[config.mk]
export PLATFORM = asap7
export DESIGN_NAME = mini68k_exc_seq
export DESIGN_NICKNAME = d
export VERILOG_FILES = /design/src/rtl/mini68k_pkg.sv /design/src/rtl/mini68k_exc_seq_prio.sv /design/src/rtl/mini68k_exc_seq.sv
export SDC_FILE = /design/constraint.sdc
export NUM_CORES = 1
export LEC_CHECK = 0
export BUFFER_PORTS_ARGS = -buffer_cell BUFx2_ASAP7_75t_R
export CAP_MARGIN = 5
export CELL_PAD_IN_SITES_DETAIL_PLACEMENT = 0
export CELL_PAD_IN_SITES_GLOBAL_PLACEMENT = 1
export CORE_ASPECT_RATIO = 1.1
export CORE_MARGIN = 2
export CORE_UTILIZATION = 45
export CORNER = BC
export DETAILED_ROUTE_END_ITERATION = 10
export PLACE_DENSITY_LB_ADDON = 0.1
export SYNTH_ARGS = -nofsm -noshare
export SYNTH_HDL_FRONTEND = slang
export SYNTH_SLANG_ARGS = --single-unit
[constraint.sdc]
# times in ps, capacitances in fF
create_clock -name clk -period 310 [get_ports clk]
set_clock_uncertainty 20 [all_clocks]
set_input_delay 62 -clock clk [delete_from_list [all_inputs] [get_ports clk]]
set_output_delay 62 -clock clk [all_outputs]
set_load 2 [all_outputs]
[src/rtl/mini68k_pkg.sv]
// Shared SR bit positions, exception vector numbers and sequencer state encoding.
// Constants and one pure helper; no latency or backpressure of its own.
package mini68k_pkg;

  localparam int SR_S        = 13;
  localparam int SR_T        = 15;
  localparam int SR_IMASK_HI = 10;
  localparam int SR_IMASK_LO = 8;

  localparam logic [7:0] VEC_ILLEGAL   = 8'd4;
  localparam logic [7:0] VEC_PRIV      = 8'd8;
  localparam logic [7:0] VEC_TRACE     = 8'd9;
  localparam logic [7:0] VEC_AUTO_BASE = 8'd24;
  localparam logic [7:0] VEC_TRAP_BASE = 8'd32;

  typedef enum logic [2:0] {
    ST_IDLE,
    ST_SAVE,
    ST_SETSR,
    ST_PUSHPC,
    ST_PUSHSR,
    ST_VEC,
    ST_POPSR,
    ST_POPPC
  } exc_state_e;

  // SR value on exception entry: supervisor on, trace off, interrupts raise the mask.
  function automatic logic [15:0] entry_sr(input logic [15:0] sr,
                                           input logic        is_int,
                                           input logic [2:0]  lvl);
    logic [15:0] r;
    r       = sr;
    r[SR_S] = 1'b1;
    r[SR_T] = 1'b0;
    if (is_int) r[SR_IMASK_HI:SR_IMASK_LO] = lvl;
    return r;
  endfunction

endpackage

[src/rtl/mini68k_exc_seq_prio.sv]
// Combinational boundary arbitration: illegal > trap > rte > trace > interrupt (trace only with MINI68K_EXC_TRACE_EN).
// Zero latency; no backpressure, the sequencer only consults take_o while idle.
module mini68k_exc_prio
  import mini68k_pkg::*;
(
  input  logic       insn_boundary_i,
  input  logic       illegal_req_i,
  input  logic       trap_req_i,
  input  logic [3:0] trap_num_i,
  input  logic       rte_req_i,
  input  logic [2:0] ipl_i,
  input  logic [2:0] imask_i,
  input  logic       sr_s_i,
  input  logic       sr_t_i,
  output logic       take_o,
  output logic [7:0] vec_o,
  output logic       is_int_o,
  output logic       is_rte_o,
  output logic [2:0] lvl_o
);

  logic int_pend;

  // Level 7 is non-maskable; lower levels must exceed the current mask.
  assign int_pend = (ipl_i == 3'd7) || (ipl_i > imask_i);

  always_comb begin
    take_o   = 1'b0;
    vec_o    = 8'd0;
    is_int_o = 1'b0;
    is_rte_o = 1'b0;
    lvl_o    = ipl_i;
    if (insn_boundary_i) begin
      if (illegal_req_i) begin
        take_o = 1'b1;
        vec_o  = VEC_ILLEGAL;
      end else if (trap_req_i) begin
        take_o = 1'b1;
        vec_o  = VEC_TRAP_BASE + {4'd0, trap_num_i};
      end else if (rte_req_i) begin
        take_o = 1'b1;
        if (sr_s_i) is_rte_o = 1'b1;
        else        vec_o    = VEC_PRIV;
`ifdef MINI68K_EXC_TRACE_EN
      end else if (sr_t_i) begin
        take_o = 1'b1;
        vec_o  = VEC_TRACE;
`endif
      end else if (int_pend) begin
        take_o   = 1'b1;
        vec_o    = VEC_AUTO_BASE + {5'd0, ipl_i};
        is_int_o = 1'b1;
      end
    end
  end

`ifndef MINI68K_EXC_TRACE_EN
  logic unused_sr_t;
  assign unused_sr_t = sr_t_i;
`endif

endmodule

[src/rtl/mini68k_exc_seq.sv]
// Exception/interrupt entry and RTE sequencer, sole SR writer; trace vector 9 only with MINI68K_EXC_TRACE_EN.
// Latency: SR write 2 cycles after accept, then one handshake per stack/vector access; mem_* held until mem_ack, requests ignored while busy.
module mini68k_exc_seq
  import mini68k_pkg::*;
#(
  parameter int                ADDR_W   = 24,
  parameter logic [ADDR_W-1:0] VBR_BASE = '0
) (
  input  logic              clk,
  input  logic              rst_n,
  input  logic              insn_boundary,
  input  logic              illegal_req,
  input  logic              trap_req,
  input  logic [3:0]        trap_num,
  input  logic              rte_req,
  input  logic [2:0]        ipl,
  input  logic [31:0]       cur_pc,
  input  logic [15:0]       sr_out,
  output logic [15:0]       sr_in,
  output logic              sr_we,
  input  logic [ADDR_W-1:0] ssp,
  output logic [ADDR_W-1:0] ssp_nxt,
  output logic              ssp_we,
  output logic              mem_req,
  output logic              mem_we,
  output logic [ADDR_W-1:0] mem_addr,
  output logic [31:0]       mem_wdata,
  input  logic              mem_ack,
  input  logic [31:0]       mem_rdata,
  output logic              pc_load,
  output logic [31:0]       pc_new,
  output logic              busy,
  output logic              int_ack,
  output logic [2:0]        int_ack_lvl
);

  exc_state_e        state_q;
  logic [15:0]       sr_save_q;
  logic [31:0]       pc_save_q;
  logic [7:0]        vec_q;
  logic              is_int_q;
  logic [2:0]        lvl_q;
  logic [ADDR_W-1:0] sp_q;

  logic [15:0]       sr_in_q;
  logic              sr_we_q, ssp_we_q, mem_req_q, mem_we_q, pc_load_q, busy_q, int_ack_q;
  logic [ADDR_W-1:0] ssp_nxt_q, mem_addr_q;
  logic [31:0]       mem_wdata_q, pc_new_q;
  logic [2:0]        int_ack_lvl_q;

  logic              take_w, is_int_w, is_rte_w;
  logic [7:0]        vec_w;
  logic [2:0]        lvl_w;

  logic [ADDR_W-1:0] sp_dn_d, sp_up_d, vec_addr_d;

  mini68k_exc_prio u_prio (
    .insn_boundary_i (insn_boundary),
    .illegal_req_i   (illegal_req),
    .trap_req_i      (trap_req),
    .trap_num_i      (trap_num),
    .rte_req_i       (rte_req),
    .ipl_i           (ipl),
    .imask_i         (sr_out[SR_IMASK_HI:SR_IMASK_LO]),
    .sr_s_i          (sr_out[SR_S]),
    .sr_t_i          (sr_out[SR_T]),
    .take_o          (take_w),
    .vec_o           (vec_w),
    .is_int_o        (is_int_w),
    .is_rte_o        (is_rte_w),
    .lvl_o           (lvl_w)
  );

  // The stack pointer is tracked locally so back-to-back pushes never see a stale ssp input.
  assign sp_dn_d    = sp_q - ADDR_W'(4);
  assign sp_up_d    = sp_q + ADDR_W'(4);
  assign vec_addr_d = VBR_BASE + ADDR_W'({vec_q, 2'b00});

  always_ff @(posedge clk or negedge rst_n) begin
    if (!rst_n) begin
      state_q       <= ST_IDLE;
      sr_save_q     <= 16'h2700;
      pc_save_q     <= 32'd0;
      vec_q         <= 8'd0;
      is_int_q      <= 1'b0;
      lvl_q         <= 3'd0;
      sp_q          <= '0;
      sr_in_q       <= 16'd0;
      sr_we_q       <= 1'b0;
      ssp_nxt_q     <= '0;
      ssp_we_q      <= 1'b0;
      mem_req_q     <= 1'b0;
      mem_we_q      <= 1'b0;
      mem_addr_q    <= '0;
      mem_wdata_q   <= 32'd0;
      pc_load_q     <= 1'b0;
      pc_new_q      <= 32'd0;
      busy_q        <= 1'b0;
      int_ack_q     <= 1'b0;
      int_ack_lvl_q <= 3'd0;
    end else begin
      sr_we_q   <= 1'b0;
      ssp_we_q  <= 1'b0;
      pc_load_q <= 1'b0;
      int_ack_q <= 1'b0;
      case (state_q)
        ST_IDLE: if (take_w) begin
          busy_q    <= 1'b1;
          sr_save_q <= sr_out;
          pc_save_q <= cur_pc;
          vec_q     <= vec_w;
          is_int_q  <= is_int_w;
          lvl_q     <= lvl_w;
          sp_q      <= ssp;
          state_q   <= is_rte_w ? ST_POPSR : ST_SAVE;
        end
        ST_SAVE: begin
          sr_we_q   <= 1'b1;
          sr_in_q   <= entry_sr(sr_save_q, is_int_q, lvl_q);
          int_ack_q <= is_int_q;
          if (is_int_q) int_ack_lvl_q <= lvl_q;
          state_q   <= ST_SETSR;
        end
        ST_SETSR: state_q <= ST_PUSHPC;
        // Memory states: first cycle launches the request, then hold until ack.
        ST_PUSHPC, ST_PUSHSR: begin
          if (!mem_req_q) begin
            mem_req_q   <= 1'b1;
            mem_we_q    <= 1'b1;
            mem_addr_q  <= sp_dn_d;
            mem_wdata_q <= (state_q == ST_PUSHPC) ? pc_save_q : {16'h0000, sr_save_q};
          end else if (mem_ack) begin
            mem_req_q <= 1'b0;
            ssp_we_q  <= 1'b1;
            ssp_nxt_q <= sp_dn_d;
            sp_q      <= sp_dn_d;
            state_q   <= (state_q == ST_PUSHPC) ? ST_PUSHSR : ST_VEC;
          end
        end
        ST_VEC: begin
          if (!mem_req_q) begin
            mem_req_q  <= 1'b1;
            mem_we_q   <= 1'b0;
            mem_addr_q <= vec_addr_d;
          end else if (mem_ack) begin
            mem_req_q <= 1'b0;
            pc_load_q <= 1'b1;
            pc_new_q  <= mem_rdata;
            busy_q    <= 1'b0;
            state_q   <= ST_IDLE;
          end
        end
        ST_POPSR, ST_POPPC: begin
          if (!mem_req_q) begin
            mem_req_q  <= 1'b1;
            mem_we_q   <= 1'b0;
            mem_addr_q <= sp_q;
          end else if (mem_ack) begin
            mem_req_q <= 1'b0;
            ssp_we_q  <= 1'b1;
            ssp_nxt_q <= sp_up_d;
            sp_q      <= sp_up_d;
            if (state_q == ST_POPSR) begin
              sr_save_q <= mem_rdata[15:0];
              state_q   <= ST_POPPC;
            end else begin
              sr_we_q   <= 1'b1;
              sr_in_q   <= sr_save_q;
              pc_load_q <= 1'b1;
              pc_new_q  <= mem_rdata;
              busy_q    <= 1'b0;
              state_q   <= ST_IDLE;
            end
          end
        end
        default: state_q <= ST_IDLE;
      endcase
    end
  end

  assign sr_in       = sr_in_q;
  assign sr_we       = sr_we_q;
  assign ssp_nxt     = ssp_nxt_q;
  assign ssp_we      = ssp_we_q;
  assign mem_req     = mem_req_q;
  assign mem_we      = mem_we_q;
  assign mem_addr    = mem_addr_q;
  assign mem_wdata   = mem_wdata_q;
  assign pc_load     = pc_load_q;
  assign pc_new      = pc_new_q;
  assign busy        = busy_q;
  assign int_ack     = int_ack_q;
  assign int_ack_lvl = int_ack_lvl_q;

endmodule
==> Word level (Yosys, flattened, before mapping) <==
Cells that the tools add are included.
Widths: inputs -> output; s select.
{ "totals": {"register_bits": 225, "input_bits": 118} }
{ "classes": {"muxes": 80, "n_reduce_logical": 27, "eq_ne": 21, "magnitude_cmp": 1, "add_sub_neg": 4, "n_bitwise": 1} }
{ "op_table": {"columns": ["operator", "count"], "rows": [
  ["$mux 24", 8],
  ["$mux 32", 6],
  ["$pmux 24 s3", 2],
  ["$mux 16", 7],
  ["$pmux 16 s2", 2],
  ["$pmux 32 s2", 1],
  ["$pmux 24 s2", 1],
  ["$mux 8", 5],
  ["$mux 1", 32],
  ["$mux 3", 10],
  ["$ne 2x2->1 const B", 13],
  ["$add 24x3->24 const B", 1],
  ["$sub 24x3->24 const B", 1],
  ["$pmux 3 s6", 1],
  ["$eq 3x3->1 const B", 5],
  ["$reduce_and 7->1", 2],
  ["$reduce_and 6->1", 2],
  ["$reduce_and 5->1", 2],
  ["$reduce_bool 2->1", 5],
  ["$reduce_bool 3->1", 3],
  ["$reduce_and 4->1", 2],
  ["$add 6x4->7 const A", 1],
  ["$add 5x3->6 const A", 1],
  ["$eq 3x2->1 const B", 2],
  ["other kinds (14)", 19]
]} }

==> Logic depth before layout (Yosys ltp) <==
Gate-level depths: netlist (run 1).
{ "logic_depth": {"depth_word": 9, "depth_mapped": 10, "ltp_nobuf": 7} }

==> Modules after synthesis <==
A second synthesis (run 1) with hierarchy kept.
{ "unflattened": {"cells_unflattened": 1245, "hier_area_um2": 174.275} }
{ "by_module_without_submodules": {"columns": ["mod", "cells_per_inst", "n_inst", "area_per_inst_um2"], "rows": [
  ["mini68k_exc_seq", 1207, 1, 171.082],
  ["mini68k_exc_prio", 38, 1, 3.193]
]} }

==> Worst setup path after synthesis (run 1) <==
OpenSTA, ideal clock, no wires.
{ "synth_timing": {"path_type": "flip-flop to flip-flop", "start": "reg sp_q[5]", "end": "reg sp_q[23]", "path_stages_with_launch": 9, "arrival_time_ps": 240.8, "setup_slack_ps": 34.0, "n_path_buf": 1, "cell_sequence": "DFFASRHQNx1 -> BUFx6f -> OR5x1 -> OR4x2 -> OR4x1 -> XOR2x2 -> NAND2x1 -> OA211x2 -> AOI21x1"} }
{ "synth_via": {"elab_chain_cells": 4} }
{ "synth_lines": {"columns": ["element", "line", "source"], "rows": [
  ["start, declared", "mini68k_exc_seq.sv:43", "logic [ADDR_W-1:0] sp_q;"],
  ["start signal, assigned", "mini68k_exc_seq.sv:114", "sp_q <= ssp;"],
  ["start signal, assigned", "mini68k_exc_seq.sv:136", "sp_q <= sp_dn_d;"],
  ["start signal, assigned", "mini68k_exc_seq.sv:162", "sp_q <= sp_up_d;"],
  ["$add 24x3->24 or $sub 24x3->24 (tied branches)", "mini68k_exc_seq.sv:76, mini68k_exc_seq.sv:75", null],
  ["$mux 24 (on tied branches)", "mini68k_exc_seq.sv:158, mini68k_exc_seq.sv:132", null],
  ["$mux 24 (on tied branches)", "mini68k_exc_seq.sv:154, mini68k_exc_seq.sv:127", null],
  ["$pmux 24 s3 (*)", "mini68k_exc_seq.sv:106", "case (state_q)"]
]} }
Mark *: on every way between the ends. The rest lies on a longest branch, timed or not. The select of a mux whose other input is x is not followed.
A chain may end at the register's enable or synchronous reset.

==> Worst setup path after layout (run 1) <==
{ "layout_timing": {"start": "reg sp_q[4]", "end": "reg sp_q[23]"} }
Same word-level chain as after synthesis.

==> results_dict.tcl, run 1 <==
set metrics [dict create \
    die_y_microns 24.4 \
    path_max_fanout 9 \
    fmax_mhz 3380 \
    critPathArrivalTime_ps 333 \
    p_total_uw 6470 \
    maxSlewViolCount 0 \
    n_fill_cell 2091 \
    holdCritStartpoint "cur_pc[13]" \
    placed_area_sq_um 203 \
    setup_viol 0 \
    grt_pass1_vias 12444 \
    dr.pass1.iters 4 \
    ant_nets 0 \
    hpwl_microns 3470 \
    ir_drop_mv 7.69 \
    r2r_start "sp_q[4]$_DFFE_PN0P_" \
    die_w_microns 22.6 \
    cts_setup_buffers 0 \
    critical_path.startpoint "sp_q[4]$_DFFE_PN0P_" \
    fin_area_sq_um 223 \
    ys_types 36 \
    cts_tree "done" \
    wl_microns 4830 \
    start_kind "flop" \
    clock-sinks 222 \
    fin_nets 2008 \
    worst_slew_pin_slew_ps 139 \
    outcome "complete, no violations" \
    routed-wl-m4_microns 573 \
    ys.flop_type "DFFASRHQNx1" \
    grt_pass1_wl_microns 7100 \
    grt_use_total 0.100 \
    clkTransAtPathRegs_ps 13 \
    multi_input_comb_area_sq_um 71.3 \
    htreeDepth 1 \
    post-route-period-util 0.953 \
    first_iter_violations 358 \
    place_congestion 0.584 \
    cts_buffer_depth 3 \
    p_per_area_nw_per_um2 29100 \
    cp.required_ps 347 \
    n_antenna_cell 0 \
    avgRoutedWirePerCell_microns 2.35 \
    cts_made_buffers 26 \
    synth_top_cells_by_area "DFFASRHQNx1 (49%), AO21x1 (8.8%), INVx1 (5.3%)" \
    pre_cts_slack_ps 14.1 \
    overflow 0 \
    setup_tns_ps 0 \
    drc 0 \
    yosysTopAreaCellShare 0.492 \
    routed-wl-m3_microns 2250 \
    io_buffer_count 255 \
    synth.most_common_cell "DFFASRHQNx1" \
    cts-root-buf "BUFx4" \
    syn_area_per_cell_sq_um 0.140 \
    m2Wirelength_microns 1770 \
    netlist_instances 1226 \
    synth_top_area_cell "DFFASRHQNx1" \
    yosysSeqAreaShare 0.492 \
    worstHoldPathCells 4 \
    drv_cap 0 \
    grt_start_max_net_pins 66 \
    viasPerCell 6.83 \
    syn_to_final_growth_pct 30.2 \
    fp-row-count 75 \
    initial_core_util 0.456 \
    io-pin-count 256 \
    core_area_sq_um 375 \
    clk_latency_ps 75 \
    utilization 0.594 \
    rsz0062_at_grt "false" \
    ff_latch_area_sq_um 84.2 \
    layout-drive-gt1-share 0.395 \
    vias 14030 \
    rr_worst_depth 7 \
    min_path_type "primary input to flop" \
    p_leak_uw 0.110 \
    async_reset_ff_frac 1.00 \
    setup.worst_path.class "flop to flop" \
    synth_commonest_cells "DFFASRHQNx1 (222), INVx1 (208), AO21x1 (173)" \
    layout_setup_ws_ps 14.6 \
    fin_crit_ps 295 \
    endpoint_kind "flop" \
    yosysWarnings 1 \
    finalHoldViolCount 0 \
    die_area_sq_um 552 \
    yosys_register_bits 222 \
    max_slew_margin 0.564 \
    syn_area_sq_um 171 \
]
-- cells by family (layout without fill, tap and decap cells) --
logic type / Yosys count / in the layout / share of synthesized area
compound gates: 375 / 375 / 0.228
flops: 222 / 222 / 0.492
simple gates: 306 / 306 / 0.161
buf+inv: 293 / 749 / 0.0911
other cells: 1 / 222 / 0.000256
xor+xnor: 29 / 29 / 0.0274
-- critical path: stages (launching register included) --
cell and delay, ps:
DFFASRHQNx1 60, OR5x1 41, OR4x2 45, OR4x1 36, XOR2x2 28, NAND2x1 8, OA211x2 29, AOI21x1 9
-- power by group --
group	internal [uW]	switching, uW	total [uW]
sequential	1830	367	2190
combinational	1660	1750	3410
clock	489	379	868
-- sequential cells by signal, indices dropped and copies added, names as in the netlist --
name and count:
mem_wdata 32, pc_new 32, pc_save_q 32, mem_addr 24, sp_q 24, ssp_nxt 24, sr_in 16, sr_save_q 16
vec_q 6, int_ack_lvl 3, lvl_q 3, state_q 3, busy 1, int_ack 1, mem_req 1, mem_we 1
pc_load 1, sr_we 1, ssp_we 1
-- layout make-up --
type,instances,share of cell area
clock buffer,41,0.0274
inverter,208,0.0409
multi-input combinational,710,0.320
sequential,222,0.378
tap,150,0.0196
tie,222,0.0436
timing repair buffer,500,0.171
-- final timing paths --
| check | to | slack [ps] |
|---|---|---|
| max | sp_q[23]$_DFFE_PN0P_ | 15 |
| min | pc_save_q[13]$_DFFE_PN0P_ | 4 |
| max reg2reg | sp_q[23]$_DFFE_PN0P_ | 15 |
| min reg2reg | mem_wdata[16]$_DFFE_PN0P_ | 18 |
| max in group asynchronous | mem_wdata[24]$_DFFE_PN0P_ | 187 |
| min in group asynchronous | mem_wdata[25]$_DFFE_PN0P_ | 10 |
-- metal layers --
layer	vias up	part of all wire	global-route usage
M7	-	0	0
M6	0	0.00041	0
M5	2	0.048	0.0288
M4	203	0.12	0.0370
M3	944	0.47	0.199
M2	7751	0.37	0.228
M1	5130	-	-
-- cells in the final DEF (no fill, tap or decap), drive strengths merged, types with 5 or more instances in the layout --
cell type	instances
AND4	10
NOR2	81
OR2	13
NAND2	66
AOI21	21
OAI21	22
OA21	68
XNOR2	23
BUF	541
OA211	36
AO21	173
AND3	31
AO221	20
AO22	7
OA222	5
TIEHI	222
AND2	53
OR3	40
OR4	5
DFFASRHQN	222
AO32	13
XOR2	6
INV	208
-- through the flow --
step                      instances  hold slack (ps)
after global routing           2053           0.0872
final                          2053             4.25
after CTS                      2025          0.00830
after global placement         1820             17.9
after floorplan                1447             16.2
after detailed placement       1820             18.2
-- repair_timing --
item / in CTS / in global routing
hold buffers: 164 / 28
hold endpoints to repair: 141 / 28
resized for setup: 0 / 0
No activity file was read; power rests on OpenSTA's default activity.
==> inputs of run 2 (changes only) <==
--- a/config.mk
+++ b/config.mk
@@ -15,6 +15,7 @@
 export CORNER = BC
 export DETAILED_ROUTE_END_ITERATION = 10
 export PLACE_DENSITY_LB_ADDON = 0.1
+export SETUP_SLACK_MARGIN = 50.0
 export SYNTH_ARGS = -nofsm -noshare
 export SYNTH_HDL_FRONTEND = slang
 export SYNTH_SLANG_ARGS = --single-unit
==> run 2 against run 1 <==
  * Utilization rose by 1.8 points
  * Clock-buffer cell count rose by 1
  * Non-clock buffer count rose by 51
  * Maximum frequency rose by 6.8%
  * Power rose by 3.1%
  * Die area did not move
  * Combinational power rose by 3%
  * First-iteration DRC count fell by 2.2%
  * Critical path type unchanged
  * Largest power group unchanged
  * Highest routed layer is now M5
==> results_dict.tcl, run 2 (synthesis gave the netlist of run 1 again) <==
set metrics [dict create \
    io-pin-count 256 \
    ir_drop_mv 7.94 \
    ant_nets 0 \
    p_leak_uw 0.118 \
    avgRoutedWirePerCell_microns 2.29 \
    viasPerCell 6.73 \
    clk_latency_ps 74 \
    setup_viol 0 \
    cp.depth 9 \
    path_max_fanout 6 \
    start_kind "flop" \
    rsz0062_at_grt "true" \
    cp_cell_sequence "BUFx3, OR5x1, OR4x2, BUFx6f, OR3x1, XNOR2x2, NAND2x1, OA211x2, AOI21x1" \
    setup.worst_path.class "flop to flop" \
    syn_to_final_growth_pct 34.1 \
    layout_setup_ws_ps 33.3 \
    critPathArrivalTime_ps 315 \
    dr.pass1.iters 4 \
    mostFrequentLayoutCells "BUFx2 (464), DFFASRHQNx1 (222), TIEHIx1 (222)" \
    fin_nets 2059 \
    post-route-period-util 0.893 \
    hpwl_microns 3450 \
    cts-root-buf "BUFx4" \
    wl_microns 4830 \
    outcome "complete, no violations" \
    grt_start_max_net_pins 66 \
    crit_family "simple AND/OR/NAND/NOR gates" \
    first_iter_violations 350 \
    setup_tns_ps 0 \
    grt_pass1_wl_microns 7070 \
    grt_use_total 0.0998 \
    vias 14165 \
    fp-row-count 75 \
    endpoint_kind "flop" \
    die_y_microns 24.4 \
    grt_pass1_vias 12495 \
    worst_slew_pin_slew_ps 116 \
    fin_area_sq_um 229 \
    finalHoldViolCount 0 \
    cts_buffer_depth 3 \
    initial_core_util 0.456 \
    clkTransAtPathRegs_ps 13 \
    cts_made_buffers 26 \
    fmax_mhz 3610 \
    stdcell_count 2106 \
    core_area_sq_um 375 \
    drv_cap 0 \
    rr_worst_depth 9 \
    drc 0 \
    mostFrequentLayoutCell "BUFx2" \
    overflow 0 \
    cp_slowest_cell "DFFASRHQNx1" \
    p_per_area_nw_per_um2 29100 \
    hold_ws_ps 4.79 \
    layout-drive-gt1-share 0.417 \
    n_antenna_cell 0 \
    cpPeakStageDelay_ps 43 \
    place_inst 1823 \
    pre_cts_slack_ps 24.0 \
    io_buffer_count 255 \
    place_congestion 0.583 \
    placed_area_sq_um 203 \
    cts_tree "done" \
    htreeDepth 1 \
    worst-path-buf-inv 2 \
    cp.required_ps 349 \
    n_fill_cell 2077 \
    min_path_type "primary input to flop" \
    max_slew_margin 0.637 \
    maxSlewViolCount 0 \
    die_area_sq_um 552 \
    die_w_microns 22.6 \
    clock-sinks 222 \
    fin_crit_ps 277 \
    worstHoldPathCells 4 \
]
==> run 2: final timing paths <==
| kind | start | endpoint | slack (ps) |
|---|---|---|---|
| worst max-delay path | sp_q[2]$_DFFE_PN0P_ | ssp_nxt[17]$_DFFE_PN0P_ | 33 |
| worst max register to register | sp_q[2]$_DFFE_PN0P_ | ssp_nxt[17]$_DFFE_PN0P_ | 33 |
| min in group asynchronous | rst_n | sr_in[7]$_DFFE_PN0P_ | 8 |
| max in group asynchronous | rst_n | pc_save_q[24]$_DFFE_PN0P_ | 190 |
| worst min-delay path | cur_pc[15] | pc_save_q[15]$_DFFE_PN0P_ | 5 |
| worst min register to register | mem_wdata[22]$_DFFE_PN0P_ | mem_wdata[22]$_DFFE_PN0P_ | 18 |
==> run 2: cell type report <==
type | count | area (sq um) | area share
inverters | 208 | 9.17 | 0.0400
clock inverters | 1 | 0.0729 | 0.000318
well taps | 150 | 4.37 | 0.0191
clock buffers | 42 | 7.00 | 0.0305
repair buffers | 551 | 42.9 | 0.187
tie cells | 222 | 9.71 | 0.0423
multi-input cells | 710 | 72.0 | 0.314
flip-flops and latches | 222 | 84.2 | 0.367
==> run 2: where the power goes <==
part | total [uW] | internal (uW) | switching [uW] | leakage [uW]
clock | 970 | 581 | 388 | 0.00613
sequential | 2190 | 1830 | 360 | 0.0256
combinational | 3520 | 1740 | 1780 | 0.0858
==> run 2: repair_timing <==
action,CTS,global route
setup buffers,18,16
setup endpoints to repair,43,83
hold buffers,173,31
resized for setup,7,12
hold endpoints to repair,141,31
cloned,0,2
pin swaps,13,21
==> run 2: tightest hold or removal path: cells and delay by family <==
kind                   cells  cell delay (ps)
buffers and inverters      2               23
and+or+nand+nor            1               14
AOI/OAI and AO/OA          1               13
==> run 2: through the flow <==
step / utilization / power (uW)
2_1_floorplan: - / 4790
3_3_place_gp: 0.542 / 5550
3_5_place_dp: 0.542 / 5560
4_1_cts: 0.600 / 6630
5_1_grt: 0.612 / 6910
6_report: 0.612 / 6680
==> run 2: per-layer routing <==
layer | track usage | up-vias | wire length (microns)
M1 | - | 5236 | -
M2 | 0.231 | 7802 | 1780
M3 | 0.195 | 939 | 2250
M4 | 0.0359 | 188 | 569
M5 | 0.0279 | 0 | 226
M6 | 0 | 0 | 0
M7 | 0 | - | 0
